**src/rtl/wm_key_panel_if.sv**
```systemverilog
// Key panel bus: raw keys and run feedback in, selections and run command out.
interface wm_key_panel_if;
  logic       key_course;
  logic       key_water;
  logic       key_temp;
  logic       key_start;
  logic       cycle_done;
  logic [1:0] sel_course;
  logic [1:0] sel_water;
  logic [1:0] sel_temp;
  logic       run;
  logic       sel_changed;

  modport master (
    output key_course, key_water, key_temp, key_start, cycle_done,
    input  sel_course, sel_water, sel_temp, run, sel_changed
  );

  modport slave (
    input  key_course, key_water, key_temp, key_start, cycle_done,
    output sel_course, sel_water, sel_temp, run, sel_changed
  );
endinterface

```
**src/rtl/wm_key_panel.sv**
```systemverilog
// Washing-machine key panel: per-key synchronise/debounce lanes feeding
// selection registers and a two-state run controller.
module wm_key_lane #(
  parameter int DEBOUNCE_CYCLES = 1250000
) (
  input  logic clk,
  input  logic reset,
  input  logic sync_vld,
  input  logic key_raw,
  output logic press
);
  localparam int CW = $clog2(DEBOUNCE_CYCLES) + 1;
  localparam logic [CW-1:0] CNT_MAX = CW'(DEBOUNCE_CYCLES - 1);

  logic [1:0]    sync;
  logic          deb;
  logic          armed;
  logic [CW-1:0] cnt;

  // armed only once the key has been seen released after reset, so a key
  // held through reset cannot produce a press.
  always_ff @(posedge clk) begin
    if (reset) begin
      sync  <= '0;
      deb   <= 1'b0;
      armed <= 1'b0;
      cnt   <= '0;
      press <= 1'b0;
    end else begin
      sync  <= {sync[0], key_raw};
      press <= 1'b0;
      if (sync_vld && !sync[1]) armed <= 1'b1;
      if (sync[1] == deb) begin
        cnt <= '0;
      end else if (cnt == CNT_MAX) begin
        deb   <= ~deb;
        cnt   <= '0;
        press <= ~deb & armed;
      end else begin
        cnt <= cnt + 1'b1;
      end
    end
  end
endmodule

module wm_key_panel #(
  parameter int DEBOUNCE_CYCLES = 1250000
) (
  input  logic           clk,
  input  logic           reset,
  wm_key_panel_if.slave  bus
);
  localparam int NUM_KEYS = 4;
  localparam int K_COURSE = 0;
  localparam int K_WATER  = 1;
  localparam int K_TEMP   = 2;
  localparam int K_START  = 3;

  typedef enum logic {IDLE = 1'b0, RUN = 1'b1} run_state_t;

  logic [NUM_KEYS-1:0] key_raw;
  logic [NUM_KEYS-1:0] press;
  logic [2:1]          vld_pipe;
  run_state_t          state, state_nxt;
  logic [1:0]          course_q, water_q, temp_q;
  logic [1:0]          course_nxt, water_nxt, temp_nxt;
  logic                changed_q, changed_nxt;

  assign key_raw = {bus.key_start, bus.key_temp, bus.key_water, bus.key_course};

  // Marks when the synchroniser output reflects post-reset samples.
  always_ff @(posedge clk) begin
    if (reset) vld_pipe <= '0;
    else       vld_pipe <= {vld_pipe[1], 1'b1};
  end

  for (genvar i = 0; i < NUM_KEYS; i++) begin : g_lane
    wm_key_lane #(.DEBOUNCE_CYCLES(DEBOUNCE_CYCLES)) u_lane (
      .clk      (clk),
      .reset    (reset),
      .sync_vld (vld_pipe[2]),
      .key_raw  (key_raw[i]),
      .press    (press[i])
    );
  end

  always_ff @(posedge clk) begin
    if (reset) state <= IDLE;
    else       state <= state_nxt;
  end

  always_comb begin
    state_nxt   = state;
    course_nxt  = course_q;
    water_nxt   = water_q;
    temp_nxt    = temp_q;
    changed_nxt = 1'b0;
    case (state)
      IDLE: begin
        if (press[K_START]) state_nxt = RUN;
        if (press[K_COURSE]) begin
          course_nxt  = course_q + 2'd1;
          changed_nxt = 1'b1;
        end
        if (press[K_WATER]) begin
          water_nxt   = (water_q == 2'd2) ? 2'd0 : water_q + 2'd1;
          changed_nxt = 1'b1;
        end
        if (press[K_TEMP]) begin
          temp_nxt    = (temp_q == 2'd2) ? 2'd0 : temp_q + 2'd1;
          changed_nxt = 1'b1;
        end
      end
      RUN: begin
        if (press[K_START] || bus.cycle_done) state_nxt = IDLE;
      end
      default: state_nxt = IDLE;
    endcase
  end

  always_ff @(posedge clk) begin
    if (reset) begin
      course_q  <= 2'd0;
      water_q   <= 2'd0;
      temp_q    <= 2'd0;
      changed_q <= 1'b0;
    end else begin
      course_q  <= course_nxt;
      water_q   <= water_nxt;
      temp_q    <= temp_nxt;
      changed_q <= changed_nxt;
    end
  end

  assign bus.sel_course  = course_q;
  assign bus.sel_water   = water_q;
  assign bus.sel_temp    = temp_q;
  assign bus.run         = (state == RUN);
  assign bus.sel_changed = changed_q;
endmodule

```
**src/flat_wrapper.sv**
```systemverilog
// flat-port wrapper written by rule: the top's interface ports become plain ports
module wm_key_panel_flat 
#(
  parameter int DEBOUNCE_CYCLES = 1250000
)
  (clk, reset, bus_key_course, bus_key_water, bus_key_temp, bus_key_start, bus_cycle_done, bus_sel_course, bus_sel_water, bus_sel_temp, bus_run, bus_sel_changed);
  wm_key_panel_if bus_i ();
  input  logic clk;
  input  logic reset;
  input wire logic [$bits(bus_i.key_course)-1:0] bus_key_course;
  input wire logic [$bits(bus_i.key_water)-1:0] bus_key_water;
  input wire logic [$bits(bus_i.key_temp)-1:0] bus_key_temp;
  input wire logic [$bits(bus_i.key_start)-1:0] bus_key_start;
  input wire logic [$bits(bus_i.cycle_done)-1:0] bus_cycle_done;
  output wire logic [$bits(bus_i.sel_course)-1:0] bus_sel_course;
  output wire logic [$bits(bus_i.sel_water)-1:0] bus_sel_water;
  output wire logic [$bits(bus_i.sel_temp)-1:0] bus_sel_temp;
  output wire logic [$bits(bus_i.run)-1:0] bus_run;
  output wire logic [$bits(bus_i.sel_changed)-1:0] bus_sel_changed;
  assign bus_i.key_course = bus_key_course;
  assign bus_i.key_water = bus_key_water;
  assign bus_i.key_temp = bus_key_temp;
  assign bus_i.key_start = bus_key_start;
  assign bus_i.cycle_done = bus_cycle_done;
  assign bus_sel_course = bus_i.sel_course;
  assign bus_sel_water = bus_i.sel_water;
  assign bus_sel_temp = bus_i.sel_temp;
  assign bus_run = bus_i.run;
  assign bus_sel_changed = bus_i.sel_changed;
  wm_key_panel #(.DEBOUNCE_CYCLES(DEBOUNCE_CYCLES)) u_core (.clk(clk), .reset(reset), .bus(bus_i));
endmodule
```
**config.mk**
```make
export PLATFORM = ihp-sg13g2
export DESIGN_NAME = wm_key_panel_flat
export DESIGN_NICKNAME = d
export VERILOG_FILES = /design/src/rtl/wm_key_panel_if.sv /design/src/rtl/wm_key_panel.sv /design/src/flat_wrapper.sv
export SDC_FILE = /design/constraint.sdc
export NUM_CORES = 1
export LEC_CHECK = 0
export BUFFER_PORTS_ARGS = -buffer_cell sg13g2_buf_2
export CAP_MARGIN = 20
export CORE_AREA = 18 18 190 193
export CTS_BUF_LIST = sg13g2_buf_4 sg13g2_buf_8 sg13g2_buf_16
export CTS_CLUSTER_DIAMETER = 30
export DETAILED_ROUTE_END_ITERATION = 8
export DIE_AREA = 0 0 208 211
export GPL_TIMING_DRIVEN = 0
export PLACE_DENSITY_LB_ADDON = 0.15
export RECOVER_POWER = 50
export SLEW_MARGIN = 0
export SYNTH_ARGS = -nofsm -noshare
export SYNTH_HDL_FRONTEND = slang
export SYNTH_SLANG_ARGS = --single-unit
```
**constraint.sdc**
```tcl
create_clock -name clk -period 1.2 [get_ports clk]
set_input_delay 0.24 -clock clk [delete_from_list [all_inputs] [get_ports clk]]
set_output_delay 0.24 -clock clk [all_outputs]
set_load 0.02 [all_outputs]
```
**ihp-sg13g2_excerpts/config.mk**
```make
# From ihp-sg13g2/config.mk (excerpt)
# The design's config.mk overrides what is set with ?=.
export DONT_USE_CELLS += \
sg13g2_lgcp_1 \
sg13g2_sighold \
sg13g2_slgcp_1 \
sg13g2_dfrbp_2
export MIN_ROUTING_LAYER    ?= Metal2
export MAX_ROUTING_LAYER    ?= Metal5
```
**ihp-sg13g2_excerpts/tech.lef**
```lef
# From ihp-sg13g2/lef/sg13g2_tech.lef (excerpt)
LAYER Metal2
  TYPE ROUTING ;
  DIRECTION VERTICAL ;
  PITCH 0.48 ;
  WIDTH 0.20 ;
END Metal2
LAYER Metal3
  TYPE ROUTING ;
  DIRECTION HORIZONTAL ;
  PITCH 0.42 ;
  WIDTH 0.20 ;
END Metal3
LAYER Metal4
  TYPE ROUTING ;
  DIRECTION VERTICAL ;
  PITCH 0.48 ;
  WIDTH 0.20 ;
END Metal4
LAYER Metal5
  TYPE ROUTING ;
  DIRECTION HORIZONTAL ;
  PITCH 0.42 ;
  WIDTH 0.20 ;
END Metal5
# From ihp-sg13g2/lef/sg13g2_stdcell.lef (excerpt)
SITE CoreSite
  CLASS CORE ;
  SIZE 0.48 BY 3.78 ;
END CoreSite
```
**ihp-sg13g2_excerpts/setRC.tcl**
```tcl
# From ihp-sg13g2/setRC.tcl (excerpt)
# kohm/um and pF/um, for estimates until the routed wires are extracted.
set_layer_rc -layer Metal2 -resistance 2.53519E-03 -capacitance 1.69121E-04
set_layer_rc -layer Metal3 -resistance 1.54329E-03 -capacitance 1.82832E-04
set_layer_rc -layer Metal4 -resistance 6.31424E-04 -capacitance 1.66454E-04
set_layer_rc -layer Metal5 -resistance 6.84051E-04 -capacitance 8.57431E-05
set_wire_rc -signal -resistance 2.07259E-03 -capacitance 1.73072E-04
set_wire_rc -clock -resistance 2.48603E-03 -capacitance 1.44812E-04
```
**ihp-sg13g2_excerpts/cells.lib**
```liberty
/* Parts of the Liberty data used for synthesis and timing (excerpt, values as in the source). It
   holds, for a selection of cell families, the type with the most total area after synthesis of run
   1. It also covers part of the worst setup path after layout of run 1. Some of that path's arcs
   have their delay table, with only the index points near the path's slews and loads. Where several
   tables fit an arc's edges, the slowest sets its delay; tables that set no delay on this path are
   left out. The other tables are samples, cut to their first index points. Everything else is left
   out. */
/* ihp-sg13g2/lib/sg13g2_stdcell_typ_1p20V_25C.lib */
library (sg13g2_stdcell_typ_1p20V_25C) {
  delay_model : table_lookup;
  capacitive_load_unit (1,pf);
  leakage_power_unit : "1pW";
  time_unit : "1ns";
  voltage_unit : "1V";
  nom_temperature : 25;
  nom_voltage : 1.2;
  operating_conditions (sg13g2_stdcell_typ_1p20V_25C) {
    process : 1;
    temperature : 25;
    voltage : 1.2;
  }
  lu_table_template (TIMING_DELAY_7x7ds1) {
    variable_1 : input_net_transition;
    variable_2 : total_output_net_capacitance;
  }
  power_lut_template (passive_POWER_7x1ds1) {
    variable_1 : input_transition_time;
  }
  cell (sg13g2_buf_2) {
    area : 9.072;
    pin (X) {
      direction : "output";
      function : "A";
      max_capacitance : 0.6;
      timing () {
        related_pin : "A";
        timing_sense : positive_unate;
        timing_type : combinational;
        cell_rise (TIMING_DELAY_7x7ds1) {
          index_1 ("0.0186, 0.0966, 0.174");
          index_2 ("0.001, 0.0468, 0.078");
          values ( \
            "0.0560683, 0.126202, 0.169967", \
            "0.0935084, 0.164723, 0.20844", \
            "0.117733, 0.190429, 0.234213" \
          );
        }
      }
    }
    pin (A) {
      direction : "input";
      capacitance : 0.00261926;
    }
  }
  cell (sg13g2_buf_8) {
    area : 23.5872;
    cell_leakage_power : 692.69;
    pin (X) {
      direction : "output";
      function : "A";
      max_capacitance : 2.4;
    }
    pin (A) {
      direction : "input";
      capacitance : 0.00856578;
    }
  }
  cell (sg13g2_dfrbpq_1) {
    area : 48.9888;
    cell_leakage_power : 510.516;
    pin (Q) {
      direction : "output";
      function : "IQ";
      max_capacitance : 0.3;
    }
    pin (CLK) {
      direction : "input";
      capacitance : 0.00276968;
      internal_power () {
        rise_power (passive_POWER_7x1ds1) {
          index_1 ("0.0186, 0.0966");
          values ( \
            "0.0110468, 0.0106605" \
          );
        }
      }
    }
    pin (D) {
      direction : "input";
      capacitance : 0.00141962;
    }
    pin (RESET_B) {
      direction : "input";
      capacitance : 0.00508666;
    }
    ff (IQ,IQN) {
      clear : "RESET_B'";
      clocked_on : "CLK";
      next_state : "D";
    }
  }
  cell (sg13g2_dfrbpq_2) {
    area : 50.8032;
    pin (Q) {
      direction : "output";
      function : "IQ";
      max_capacitance : 0.6;
      timing () {
        related_pin : "CLK";
        timing_sense : non_unate;
        timing_type : rising_edge;
        cell_rise (TIMING_DELAY_7x7ds1) {
          index_1 ("0.0186, 0.0966");
          index_2 ("0.001, 0.0468");
          values ( \
            "0.167479, 0.239245", \
            "0.205028, 0.276785" \
          );
        }
      }
    }
    pin (CLK) {
      direction : "input";
      capacitance : 0.00277906;
    }
    pin (D) {
      direction : "input";
      capacitance : 0.00142328;
    }
    pin (RESET_B) {
      direction : "input";
      capacitance : 0.00513072;
    }
    ff (IQ,IQN) {
      clear : "RESET_B'";
      clocked_on : "CLK";
      next_state : "D";
    }
  }
  cell (sg13g2_nand2_1) {
    area : 7.2576;
    cell_leakage_power : 81.2456;
    pin (Y) {
      direction : "output";
      function : "!(A*B)";
      max_capacitance : 0.3;
    }
    pin (A) {
      direction : "input";
      capacitance : 0.00288593;
    }
    pin (B) {
      direction : "input";
      capacitance : 0.00297812;
    }
  }
  cell (sg13g2_nand4_1) {
    area : 10.8864;
    pin (Y) {
      direction : "output";
      function : "!(A*B*C*D)";
      max_capacitance : 0.3;
      timing () {
        related_pin : "C";
        timing_sense : negative_unate;
        timing_type : combinational;
        cell_fall (TIMING_DELAY_7x7ds1) {
          index_1 ("0.0186, 0.0966, 0.174");
          index_2 ("0.001, 0.0234");
          values ( \
            "0.0791897, 0.257114", \
            "0.10484, 0.287102", \
            "0.122763, 0.31317" \
          );
        }
      }
    }
    pin (A) {
      direction : "input";
      capacitance : 0.00287103;
    }
    pin (B) {
      direction : "input";
      capacitance : 0.00301034;
    }
    pin (C) {
      direction : "input";
      capacitance : 0.00302907;
    }
    pin (D) {
      direction : "input";
      capacitance : 0.00299934;
    }
  }
  cell (sg13g2_nor2_1) {
    area : 7.2576;
    cell_leakage_power : 82.9235;
    pin (Y) {
      direction : "output";
      function : "!(A+B)";
      max_capacitance : 0.3;
    }
    pin (A) {
      direction : "input";
      capacitance : 0.00304068;
    }
    pin (B) {
      direction : "input";
      capacitance : 0.00291906;
    }
  }
  cell (sg13g2_nor2_2) {
    area : 10.8864;
    pin (Y) {
      direction : "output";
      function : "!(A+B)";
      max_capacitance : 0.3;
      timing () {
        related_pin : "A";
        timing_sense : negative_unate;
        timing_type : combinational;
        cell_rise (TIMING_DELAY_7x7ds1) {
          index_1 ("0.0186, 0.0966");
          index_2 ("0.001, 0.0234");
          values ( \
            "0.0393946, 0.106203", \
            "0.0627281, 0.136898" \
          );
        }
      }
    }
    pin (A) {
      direction : "input";
      capacitance : 0.00580332;
    }
    pin (B) {
      direction : "input";
      capacitance : 0.00560432;
    }
  }
  cell (sg13g2_xor2_1) {
    area : 14.5152;
    cell_leakage_power : 184.817;
    pin (X) {
      direction : "output";
      function : "(A^B)";
      max_capacitance : 0.3;
      timing () {
        related_pin : "A";
        timing_sense : positive_unate;
        timing_type : combinational;
        when : "!B";
        cell_fall (TIMING_DELAY_7x7ds1) {
          index_1 ("0.0186, 0.0966, 0.174");
          index_2 ("0.001, 0.0234");
          values ( \
            "0.0876569, 0.14919", \
            "0.116582, 0.179129", \
            "0.136023, 0.200303" \
          );
        }
      }
    }
    pin (A) {
      direction : "input";
      capacitance : 0.00574527;
    }
    pin (B) {
      direction : "input";
      capacitance : 0.00513561;
    }
  }
}
```
# After elaboration in Yosys (flattened, before gate mapping)
# Cells that the tools add are included.
# word_totals
reg_bits	118
in_bits	7
output_inout_bits	8
# op_classes
n_eq_ne	10
add_sub_neg	7
bitwise_logic	17
reduce_logical	25
n_mux	9
# ops
op	count
adder 22 x 1 -> 22 bit (second input constant)	4
equality test 22 x 21 -> 1 bit (second input constant)	4
OR reduction 3 bit	8
AND reduction 2 bit	7
inverter 1 bit	13
adder 2 x 1 -> 2 bit (second input constant)	3
2-to-1 mux 1 bit	6
bitwise AND 1 bit	4
equality test 1 bit	4
equality test 2 bit (second input constant)	2
logical AND 1 bit	4
zero test 1 bit	4
2-to-1 mux 2 bit	2
case mux 1 bit (2 select lines)	1
OR reduction 2 bit	1
logical OR 1 bit	1

# Longest topological paths before layout
# Gate-level depths: netlist of run 1.
# logic_depth
word_depth	3
mapped_depth	9

# By module
# From an unflattened synthesis of run 1, not the netlist that was laid out.
# unflattened
cells_unflattened	620
hier_area_um2	11187.6
# by_module_without_submodules
mod	seq_area_each_um2	instances	cells_per_inst	area_each_um2
wm_key_lane	1322.7	4	145	2601.8
wm_key_panel	489.9	1	40	780.2

# Least setup slack after synthesis of run 1
# OpenSTA, ideal clock, no wires.
# synth_path
path_kind	register to register
start	reg u_core.g_lane[0].u_lane.cnt[0]
end	reg u_core.g_lane[0].u_lane.cnt[20]
t_arrival_ns	1.068
stages_incl_launch_ff	8
n_path_buf	2
period_less_slack_ns	1.188
path_slack_ns	0.012
path_cell_list	dfrbpq_1 > nand4_1 > buf_2 > or4_1 > buf_1 > nor4_1 > xnor2_1 > nor2_1
# synth_between
elab_chain_cells	2
elab_cells_between_ends	3
# synth_lines
element	line	source
start, declared	wm_key_panel.sv:18	logic [CW-1:0] cnt;
start signal, assigned	wm_key_panel.sv:40	cnt <= cnt + 1'b1;
parallel branches: the longest is 2 deep, another holds adder 22 x 1 -> 22 bit	n/a	
# Several ways; the timed one is not identified.
# A chain may end at the register's enable or synchronous reset.

# Final worst setup path of run 1
# layout_path
start	reg u_core.g_lane[2].u_lane.cnt[0]
end	reg u_core.g_lane[2].u_lane.cnt[15]
# layout_between
elab_chain_cells	2
elab_cells_between_ends	3
# layout_lines
element	line
start, declared	wm_key_panel.sv:18
start signal, assigned	wm_key_panel.sv:40
parallel branches: the longest is 2 deep, another holds adder 22 x 1 -> 22 bit	n/a
# Several ways; the timed one is not identified.

# The excerpt's cells in the synthesized netlist of run 1
# synth_cell_usage
lib_cell	count	area_um2
dfrbpq_1	118	5780.7
xor2_1	55	798.3
nor2_1	106	769.3
nand2_1	46	333.8
nand4_1	26	283.0
buf_8	5	117.9
buf_2	9	81.6
nor2_2	2	21.8
types not in the excerpt (19)	192	2006.7
all cells	559	10193.3

# Cell delays on the worst setup path of the routed design of run 1
# Extracted parasitics: loads include the wires, and delays are computed at the effective capacitance, not at the whole load.
# layout_launch
path_kind	register to register
launch_clock_arrival_ns	0.3724
# layout_arcs
lib_cell	pins	edge_in_out	input_wire_delay_ns	input_transition_ns	load_cap_pF	arc_delay_ns
dfrbpq_2	CLK->Q	rise->rise	0.0000	0.0236	0.0100	0.1839
nand4_1	C->Y	rise->fall	0.0001	0.0347	0.0053	0.1185
buf_2	A->X	fall->fall	0.0000	0.0957	0.0119	0.1118
buf_2	A->X	fall->fall	0.0001	0.0327	0.0117	0.0820
nor3_2	C->Y	fall->rise	0.0002	0.0306	0.0040	0.0633
buf_2	A->X	rise->rise	0.0000	0.0804	0.0150	0.1073
buf_8	A->X	rise->rise	0.0002	0.0427	0.0389	0.0823
nand4_1	D->Y	rise->fall	0.0004	0.0325	0.0071	0.1363
xor2_1	A->X	fall->fall	0.0001	0.1226	0.0069	0.1397
nor2_2	A->Y	fall->rise	0.0000	0.0680	0.0020	0.0574
# layout_capture
t_arrival_ns	1.4560
t_required_ns	1.4559
path_slack_ns	-0.0001

==> results of run 1 <==
kinds of logic (layout without fill, tap and decap cells):
family,count (synthesis),after routing,share of synthesized area
AO/OA/AOI/OAI,12,12,0.0107
XOR/XNOR,89,89,0.127
buffers and inverters,51,197,0.0452
flip-flops,118,118,0.567
multiplexers,2,2,0.00356
other,1,118,0.000712
AND/OR/NAND/NOR,286,286,0.246
sequential cells by signal, indices dropped and copies added (netlist names):
name and cells:
u_core.g_lane.u_lane.sync 8, u_core.vld_pipe 2, u_core.bus.sel_course 2, u_core.g_lane.u_lane.cnt 88, u_core.bus.sel_changed 1, u_core.g_lane.u_lane.deb 4
u_core.g_lane.u_lane.armed 4, u_core.bus.sel_temp 2, u_core.bus.sel_water 2, u_core.g_lane.u_lane.press 4, u_core.bus.run 1
how the worst min path moves through the flow:
stage / start / endpoint / depth (start not counted)
2_1_floorplan: u_core.g_lane[0].u_lane.sync[0] / u_core.g_lane[0].u_lane.sync[1] / 1
3_3_place_gp: u_core.g_lane[2].u_lane.sync[0] / u_core.g_lane[2].u_lane.sync[1] / 1
3_5_place_dp: u_core.g_lane[2].u_lane.sync[0] / u_core.g_lane[2].u_lane.sync[1] / 1
4_1_cts: bus_key_course / u_core.g_lane[0].u_lane.sync[0] / 2
5_1_grt: bus_key_water / u_core.g_lane[1].u_lane.sync[0] / 2
6_report: bus_key_water / u_core.g_lane[1].u_lane.sync[0] / 2
cells in the mapped netlist (all sizes together):
library cell,n,area share
and2,8,0.0071
buf,31,0.035
tiehi,1,0.00071
nor2,108,0.078
xnor2,34,0.048
a21oi,12,0.011
nor2b,12,0.011
nor4,24,0.029
xor2,55,0.078
and3,3,0.0037
nand2b,5,0.0044
nand3,28,0.025
dfrbpq,118,0.57
nand2,46,0.033
inv,20,0.011
or4,3,0.0043
nand4,26,0.028
nor3,15,0.014
or2,3,0.0027
and4,5,0.0071
mux2,2,0.0036
area by class of cell:
type / count / area (sq um)
buffer: 24 / 361
clock buffer: 49 / 1500
clock inverter: 10 / 54.4
fill: 1720 / 15500
inverter: 20 / 109
multi-input combinational: 389 / 4410
sequential: 118 / 5820
tie: 118 / 856
timing repair buffer: 94 / 1210
metal layers:
| metal | routed length [um] | vias to the layer above |
|---|---|---|
| Metal2 | 9140 | 1744 |
| Metal5 | 0 | - |
| Metal4 | 77 | 0 |
| Metal3 | 6700 | 16 |
| Metal1 | - | 2339 |
power by group through the flow:
stage               sequential, mW  clock (mW)  combinational, mW
floorplan                     5.41           0             0.0838
global placement              5.41           0              0.103
detailed placement            5.41           0              0.111
CTS                           5.37        5.58              0.148
global route                  5.37        5.79              0.196
finish                        5.38        5.48              0.174
worst max-delay path, cell delays in order, from the launching register on:
cell and delay, ns:
dfrbpq_2 0.18, nand4_1 0.12, buf_2 0.11, buf_2 0.08, nor3_2 0.06, buf_2 0.11, buf_8 0.08, nand4_1 0.14
xor2_1 0.14, nor2_2 0.06
stage by stage:
stage	power [mW]	cell area, sq um	util	setup WS (ns)
final	11.0	14300	0.481	-0.000140
after global routing	11.4	14300	0.481	-0.113
after CTS	11.1	13800	0.465	-0.0130
after detailed placement	5.52	11200	0.377	-0.463
after global placement	5.51	11200	0.375	-0.225
after floorplan	5.49	11000	-	0.0117
repair_timing:
item                       CTS  global route
resized for setup          103            71
hold buffers                 0             2
setup endpoints to repair   90            91
setup buffers               57            17
pin swaps                   58            66
hold endpoints to repair     0             2
==> flow_summary.json, run 1 <==
{
  "run_status": "complete, but fails checks",
  "violations": "fanout limit, setup timing",
  "wire_per_inst_um": 19.4,
  "grtUsageTotal": 0.0504,
  "finalWeightedCongestion": 0.450,
  "rrSetupSlack_ns": -0.0001,
  "use_metal2": 0.125,
  "antenna_found_initial": 0,
  "synthesis.area_sq_um": 10200,
  "clk_path_buf_depth": 3,
  "grt_max_degree": 17,
  "drc": 0,
  "clkTransAtPathRegs_ns": 0.02,
  "slew_headroom": 0.911,
  "path_max_fanout": 8,
  "fp-row-count": 46,
  "final_cell_mix": "tiehi (118), dfrbpq_1 (97), nor2_2 (72), xor2_1 (55), buf_8 (52)",
  "fin_cells": 822,
  "ys_seq_elements": 118,
  "layout-area-overhead-vs-synth_pct": 40.5,
  "cts-buffers-inserted": 49,
  "via_per_inst": 4.99,
  "min_path_type": "in2reg",
  "cap_violations": 0,
  "power_frac_seq": 0.487,
  "layout_commonest_cell": "tiehi",
  "cts_sinks": 118,
  "path_class": "reg2reg",
  "die_x_um": 208,
  "min_period_ns": 1.20,
  "ir_worst_vdd_v": 0.00786,
  "grt_pass1_wl_um": 25800,
  "drv_fanout": 1,
  "intPower_mw": 9.41,
  "start_kind": "flop",
  "layout_setup_ws_ns": -0.000140,
  "drtPass1Iterations": 4,
  "cts_tree": "built",
  "p_clk_frac": 0.497,
  "setup_viol": 1,
  "cp-startpoint": "u_core.g_lane[2].u_lane.cnt[0]",
  "drv_slew": 0,
  "rsz0062_at_grt": "yes",
  "drive_above_1_share": 0.287,
  "grt_pass1_vias": 4333,
  "start_util": 0.342,
  "dpl.hpwl_um": 10300,
  "r2r-end": "u_core.g_lane[2].u_lane.cnt[15]",
  "swShare": 0.147,
  "endpoint": "u_core.g_lane[2].u_lane.cnt[15]",
  "end_kind": "flop",
  "final_antenna_net_count": 0,
  "worstSkewPairLatency_ns": 0.37,
  "grtUsagemetal3": 0.0803,
  "worstPathArrival_ns": 1.46,
  "synth_cell_type_count": 27,
  "port_buffers": 13,
  "yosysSeqAreaShare": 0.567,
  "dp.cells": 701,
  "ios": 15,
  "finalCritPeriodShare": 1.00,
  "tightest_slew_ns": 0.223,
  "syn_avg_cell_area_sq_um": 18.2,
  "p_leak_nw": 1060,
  "p_sw_mw": 1.62,
  "nWellTaps": 0,
  "die_y_um": 211,
  "metal4_usage": 0,
  "p_per_area_nw_per_um2": 770,
  "worstRegToRegCells": 9,
  "finalHoldViolations": 0,
  "grt-busiest-layer": "Metal2",
  "core_area_sq_um": 29800,
  "max_freq_mhz": 833,
  "combinationalPowerShare": 0.016,
  "finClkSkew_ns": 0.0119,
  "regToRegStartpoint": "u_core.g_lane[2].u_lane.cnt[0]",
  "cts-root-buf": "buf_8",
  "die-area_sq_um": 43900,
  "hold_slack_ns": 0.0287,
  "vias": 4099,
  "h-tree-depth": 5,
  "syn_inst": 559,
  "overflow": 0,
  "drt-initial-drc-count": 149,
  "wl_um": 15900,
  "cp_data_required_time_ns": 1.46,
  "finalSetupTns_ns": -0.000140,
  "yosys_warnings": 1,
  "nets": 821,
  "antenna_cells": 0
}
Power figures use the tool's default switching activity.
==> run 2: changes to the inputs <==
Settings changed: CTS_CLUSTER_SIZE set to 4, MAX_ROUTING_LAYER set to Metal4.
==> run 2 against run 1 <==
  * The flow finishes with violations (fanout limit)
  * Die area is the same
  * First-iteration DRC count grew 3.4%
  * Non-clock buffer count fell by 1
  * Largest cell class unchanged
  * Largest power group unchanged
==> flow_summary.json, run 2 (synthesis gave the netlist of run 1 again) <==
{
  "cpMostUsedCell": "buf_2",
  "path_max_fanout": 8,
  "slowest_delay_ns": 0.18,
  "core_area_sq_um": 29800,
  "cap_violations": 0,
  "drc": 0,
  "violations": "fanout limit",
  "fillers": 1721,
  "path_class": "reg2reg",
  "layout_commonest_cell": "tiehi",
  "worstPathArrival_ns": 1.45,
  "reg.largest.list": "u_core.g_lane.u_lane.cnt (88), u_core.g_lane.u_lane.sync (8)",
  "overflow": 0,
  "cp_data_required_time_ns": 1.45,
  "final_antenna_net_count": 0,
  "ios": 15,
  "critPathBufInv": 4,
  "wl_um": 16000,
  "vias": 4074,
  "grtUsageTotal": 0.0695,
  "antenna_cells": 0,
  "clk_path_buf_depth": 3,
  "drive_above_1_share": 0.287,
  "intPower_mw": 9.41,
  "start_util": 0.342,
  "drv_fanout": 1,
  "p_per_area_nw_per_um2": 771,
  "finalHoldViolations": 0,
  "start_kind": "flop",
  "end_kind": "flop",
  "tightest_slew_ns": 0.223,
  "dpl.hpwl_um": 10300,
  "wire_per_inst_um": 19.5,
  "largest_reg_flops": 88,
  "drt-initial-drc-count": 154,
  "grt_max_degree": 17,
  "ir_worst_vdd_v": 0.00786,
  "combinationalPowerShare": 0.016,
  "min_period_ns": 1.20,
  "swShare": 0.148,
  "worstSkewPairLatency_ns": 0.37,
  "cts_tree": "built",
  "cts-root-buf": "buf_8",
  "clkTransAtPathRegs_ns": 0.02,
  "h-tree-depth": 5,
  "antenna_found_initial": 0,
  "nets": 820,
  "p_clk_frac": 0.497,
  "cts_sinks": 118,
  "layout_setup_ws_ns": 0.00154,
  "max_freq_mhz": 834,
  "die-area_sq_um": 43900,
  "power_mw": 11.0,
  "p_sw_mw": 1.63,
  "fp-row-count": 46,
  "cts-buffers-inserted": 49,
  "rsz0062_at_grt": "yes",
  "die_y_um": 211,
  "slowest_stage": "dfrbpq_1",
  "slew_headroom": 0.911,
  "setup_viol": 0,
  "finalWeightedCongestion": 0.551,
  "die_x_um": 208,
  "regMostFlops": "u_core.g_lane.u_lane.cnt",
  "finClkSkew_ns": 0.00404,
  "crit_family": "simple AND/OR/NAND/NOR gates",
  "finalCritPeriodShare": 0.999,
  "grt_pass1_wl_um": 25900,
  "place_ws_ns": -0.463,
  "path_cells": "nand4_1 > buf_2 > buf_2 > nor3_2 > buf_2 > buf_8 > nand4_1 > xor2_1 > nor2_2",
  "min_path_type": "in2reg",
  "grt_pass1_vias": 4363,
  "run_status": "complete, but fails checks",
  "nWellTaps": 0,
  "drv_slew": 0,
  "via_per_inst": 4.96,
  "drtPass1Iterations": 4,
  "power_frac_seq": 0.487,
  "p_leak_nw": 1060,
  "layout-area-overhead-vs-synth_pct": 40.5,
  "port_buffers": 13,
  "final_cell_mix": "tiehi (118), dfrbpq_1 (98), nor2_2 (72), xor2_1 (55), buf_8 (52)"
}
==> run 2: changes by cell type in the layout (fill, tap and decap cells not counted) <==
cell,before,now
buf_1,50,48
dfrbpq_1,97,98
buf_2,37,38
dfrbpq_2,21,20
==> run 2: cell type report <==
type	count	area, sq um	share of cell area
Inverter	20	109	0.00760
Clock buffer	49	1500	0.105
Buffer	24	361	0.0252
Multi-Input combinational cell	389	4410	0.308
Tie cell	118	856	0.0598
Sequential cell	118	5820	0.406
Timing Repair Buffer	93	1200	0.0841
Clock inverter	10	54.4	0.00380
==> run 2: final timing paths <==
path,startpoint,to,slack [ns],cells past startpoint
max reg2reg,u_core.g_lane[2].u_lane.cnt[3],u_core.g_lane[2].u_lane.cnt[15],0.002,9
max,u_core.g_lane[2].u_lane.cnt[3],u_core.g_lane[2].u_lane.cnt[15],0.002,9
min reg2reg,u_core.g_lane[2].u_lane.sync[0],u_core.g_lane[2].u_lane.sync[1],0.25,1
min,bus_key_water,u_core.g_lane[1].u_lane.sync[0],0.03,2
==> run 2: power groups by stage <==
stage                     registers [mW]  logic, mW  clock network [mW]
after floorplan                     5.41     0.0838                   0
after global placement              5.41      0.103                   0
after detailed placement            5.41      0.111                   0
after CTS                           5.37      0.148                5.58
after global routing                5.37      0.196                5.79
final                               5.38      0.174                5.49
==> run 2: routing by layer <==
metal | wire length (um) | track usage | up-vias
Metal3 | 6750 | 0.0810 | 14
Metal5 | 0 | - | -
Metal2 | 9150 | 0.125 | 1727
Metal4 | 76 | 0 | 0
Metal1 | - | - | 2333
==> run 2: metrics by stage <==
stage	area, sq um	cells	hold slack, ns	util	setup TNS, ns
floorplan	11000	676	0.246	-	0
global placement	11200	689	0.247	0.375	-11.86
detailed placement	11200	701	0.250	0.377	-25.67
CTS	13800	809	0.00576	0.465	-0.152
global route	14300	821	0.00367	0.481	-6.24
finish	14300	821	0.0267	0.481	0
==> run 2: timing repair <==
item / CTS / global route
gates resized for setup: 103 / 71
hold buffers: 0 / 2
pin swaps: 58 / 66
endpoints found under the hold margin: 0 / 2
setup buffers: 57 / 16
endpoints found under the setup margin: 90 / 91
==> run 3: changes to the inputs <==
Settings changed: HOLD_SLACK_MARGIN set to 0.12.
==> run 3 against run 2 <==
  * The run still ends with fanout limit unresolved
  * Register-to-register slack is essentially flat
  * Global-route usage is essentially flat
  * Power is essentially flat
  * Cell count grew 0.61%
  * Design area grew 0.57%
  * Utilization grew 0.27 points
  * Fmax grew 0.13%
  * Clock skew is essentially flat
==> flow_summary.json, run 3 (synthesis gave the netlist of run 1 again) <==
{
  "clkTransAtPathRegs_ns": 0.02,
  "min_period_ns": 1.20,
  "die_y_um": 211,
  "ios": 15,
  "core_area_sq_um": 29800,
  "largest_reg_flops": 88,
  "overflow": 0,
  "slowest_delay_ns": 0.18,
  "dpl.hpwl_um": 10300,
  "cts_sinks": 118,
  "wl_metal2_um": 9180,
  "finalWeightedCongestion": 0.551,
  "slowest_stage": "dfrbpq_1",
  "reg.largest.list": "u_core.g_lane.u_lane.cnt (88), u_core.g_lane.u_lane.sync (8)",
  "drt-initial-drc-count": 139,
  "layout-area-overhead-vs-synth_pct": 41.3,
  "drv_slew": 0,
  "die-area_sq_um": 43900,
  "fin_cells": 826,
  "die_x_um": 208,
  "setup_viol": 0,
  "nets": 825,
  "final_cell_mix": "tiehi (118), dfrbpq_1 (98), nor2_2 (72), xor2_1 (55), buf_8 (52)",
  "h-tree-depth": 5,
  "min_path_type": "reg2reg",
  "drive_above_1_share": 0.286,
  "max_freq_mhz": 836,
  "cts-root-buf": "buf_8",
  "layout_commonest_cell": "tiehi",
  "wire_per_inst_um": 19.4,
  "finalCritPeriodShare": 0.997,
  "final_antenna_net_count": 0,
  "fillers": 1718,
  "vias": 4095,
  "worstSkewPairLatency_ns": 0.37,
  "grt_pass1_wl_um": 26000,
  "antenna_found_initial": 0,
  "grtUsageTotal": 0.0696,
  "place_ws_ns": -0.463,
  "p_leak_nw": 1060,
  "port_buffers": 13,
  "finClkSkew_ns": 0.00411,
  "nWellTaps": 0,
  "path_max_fanout": 8,
  "dp.cells": 701,
  "slew_headroom": 0.911,
  "cap_violations": 0,
  "run_status": "complete, but fails checks",
  "end_kind": "flop",
  "antenna_cells": 0,
  "rsz0062_at_grt": "yes",
  "drc": 0,
  "cts-buffers-inserted": 49,
  "ir_worst_vdd_v": 0.00783,
  "cpMostUsedCell": "buf_2",
  "start_util": 0.342,
  "grt_pass1_vias": 4393,
  "power_mw": 11.0,
  "route.metal4.wl_um": 87,
  "regMostFlops": "u_core.g_lane.u_lane.cnt",
  "start_kind": "flop",
  "via_per_inst": 4.96,
  "grt_max_degree": 17,
  "fp-row-count": 46,
  "finalHoldViolations": 0,
  "wl_um": 16000,
  "path_class": "reg2reg",
  "metal3_length_um": 6740,
  "clk_path_buf_depth": 3,
  "layout_setup_ws_ns": 0.00314,
  "cts_tree": "built",
  "drtPass1Iterations": 4,
  "final_util": 0.483,
  "worstPathArrival_ns": 1.45,
  "tightest_slew_ns": 0.223,
  "violations": "fanout limit",
  "path_cells": "nand4_1 > buf_2 > buf_2 > nor3_2 > buf_2 > buf_8 > nand4_1 > xor2_1 > nor2_2",
  "p_per_area_nw_per_um2": 767,
  "cp_data_required_time_ns": 1.45,
  "drv_fanout": 1
}
[run 3: cell types whose count changed in the layout (fill, tap and decap cells not counted), sizes merged]
| cell | change |
|---|---|
| dlygate4sd3 | +5 |
[run 3: report_power, final]
part           internal, mW  switching, mW  total [mW]
Combinational        0.0825         0.0994       0.182
Sequential             5.37         0.0101        5.38
Clock                  3.97           1.52        5.49
[run 3: repair_timing]
item,4_1_cts,5_1_grt
gates resized for setup,103,71
setup endpoints to repair,90,91
pin swaps,58,66
hold endpoints to repair,7,1
hold buffers,6,1
setup buffers,57,16
[run 3: final timing paths]
kind                                                      start  slack, ns  depth (start not counted)                              end
worst max-delay path             u_core.g_lane[2].u_lane.cnt[3]      0.003                          9  u_core.g_lane[2].u_lane.cnt[15]
worst min-delay path            u_core.g_lane[2].u_lane.sync[0]       0.25                          1  u_core.g_lane[2].u_lane.sync[1]
worst max register to register   u_core.g_lane[2].u_lane.cnt[3]      0.003                          9  u_core.g_lane[2].u_lane.cnt[15]
worst min register to register  u_core.g_lane[2].u_lane.sync[0]       0.25                          1  u_core.g_lane[2].u_lane.sync[1]
[run 3: layout make-up]
type                            instances  area, sq um  share of cell area
Clock buffer                           49         1500               0.104
Inverter                               20          109             0.00756
Sequential cell                       118         5820               0.404
Buffer                                 24          361              0.0251
Clock inverter                         10         54.4             0.00378
Multi-Input combinational cell        389         4410               0.306
Tie cell                              118          856              0.0595
Timing Repair Buffer                   98         1290              0.0893
[run 3: stage by stage]
stage	instance area, sq um	setup TNS [ns]	hold slack (ns)
floorplan	11000	0	0.246
global placement	11200	-11.86	0.247
detailed placement	11200	-25.67	0.250
CTS	13900	-0.152	0.0562
global route	14400	-6.26	0.261
finish	14400	0	0.254
[run 3: metal layers]
| metal | track usage | up-vias | share of wire |
|---|---|---|---|
| Metal5 | - | - | 0 |
| Metal4 | 0 | 0 | 0.0054 |
| Metal3 | 0.0810 | 22 | 0.42 |
| Metal2 | 0.125 | 1731 | 0.57 |
| Metal1 | - | 2342 | - |
[run 3: worst max-delay path, delay by kind of cell, from the launching register on]
family | cells | cell delay (ns)
simple gates | 4 | 0.38
buf+inv | 4 | 0.38
flops | 1 | 0.18
xor+xnor | 1 | 0.14
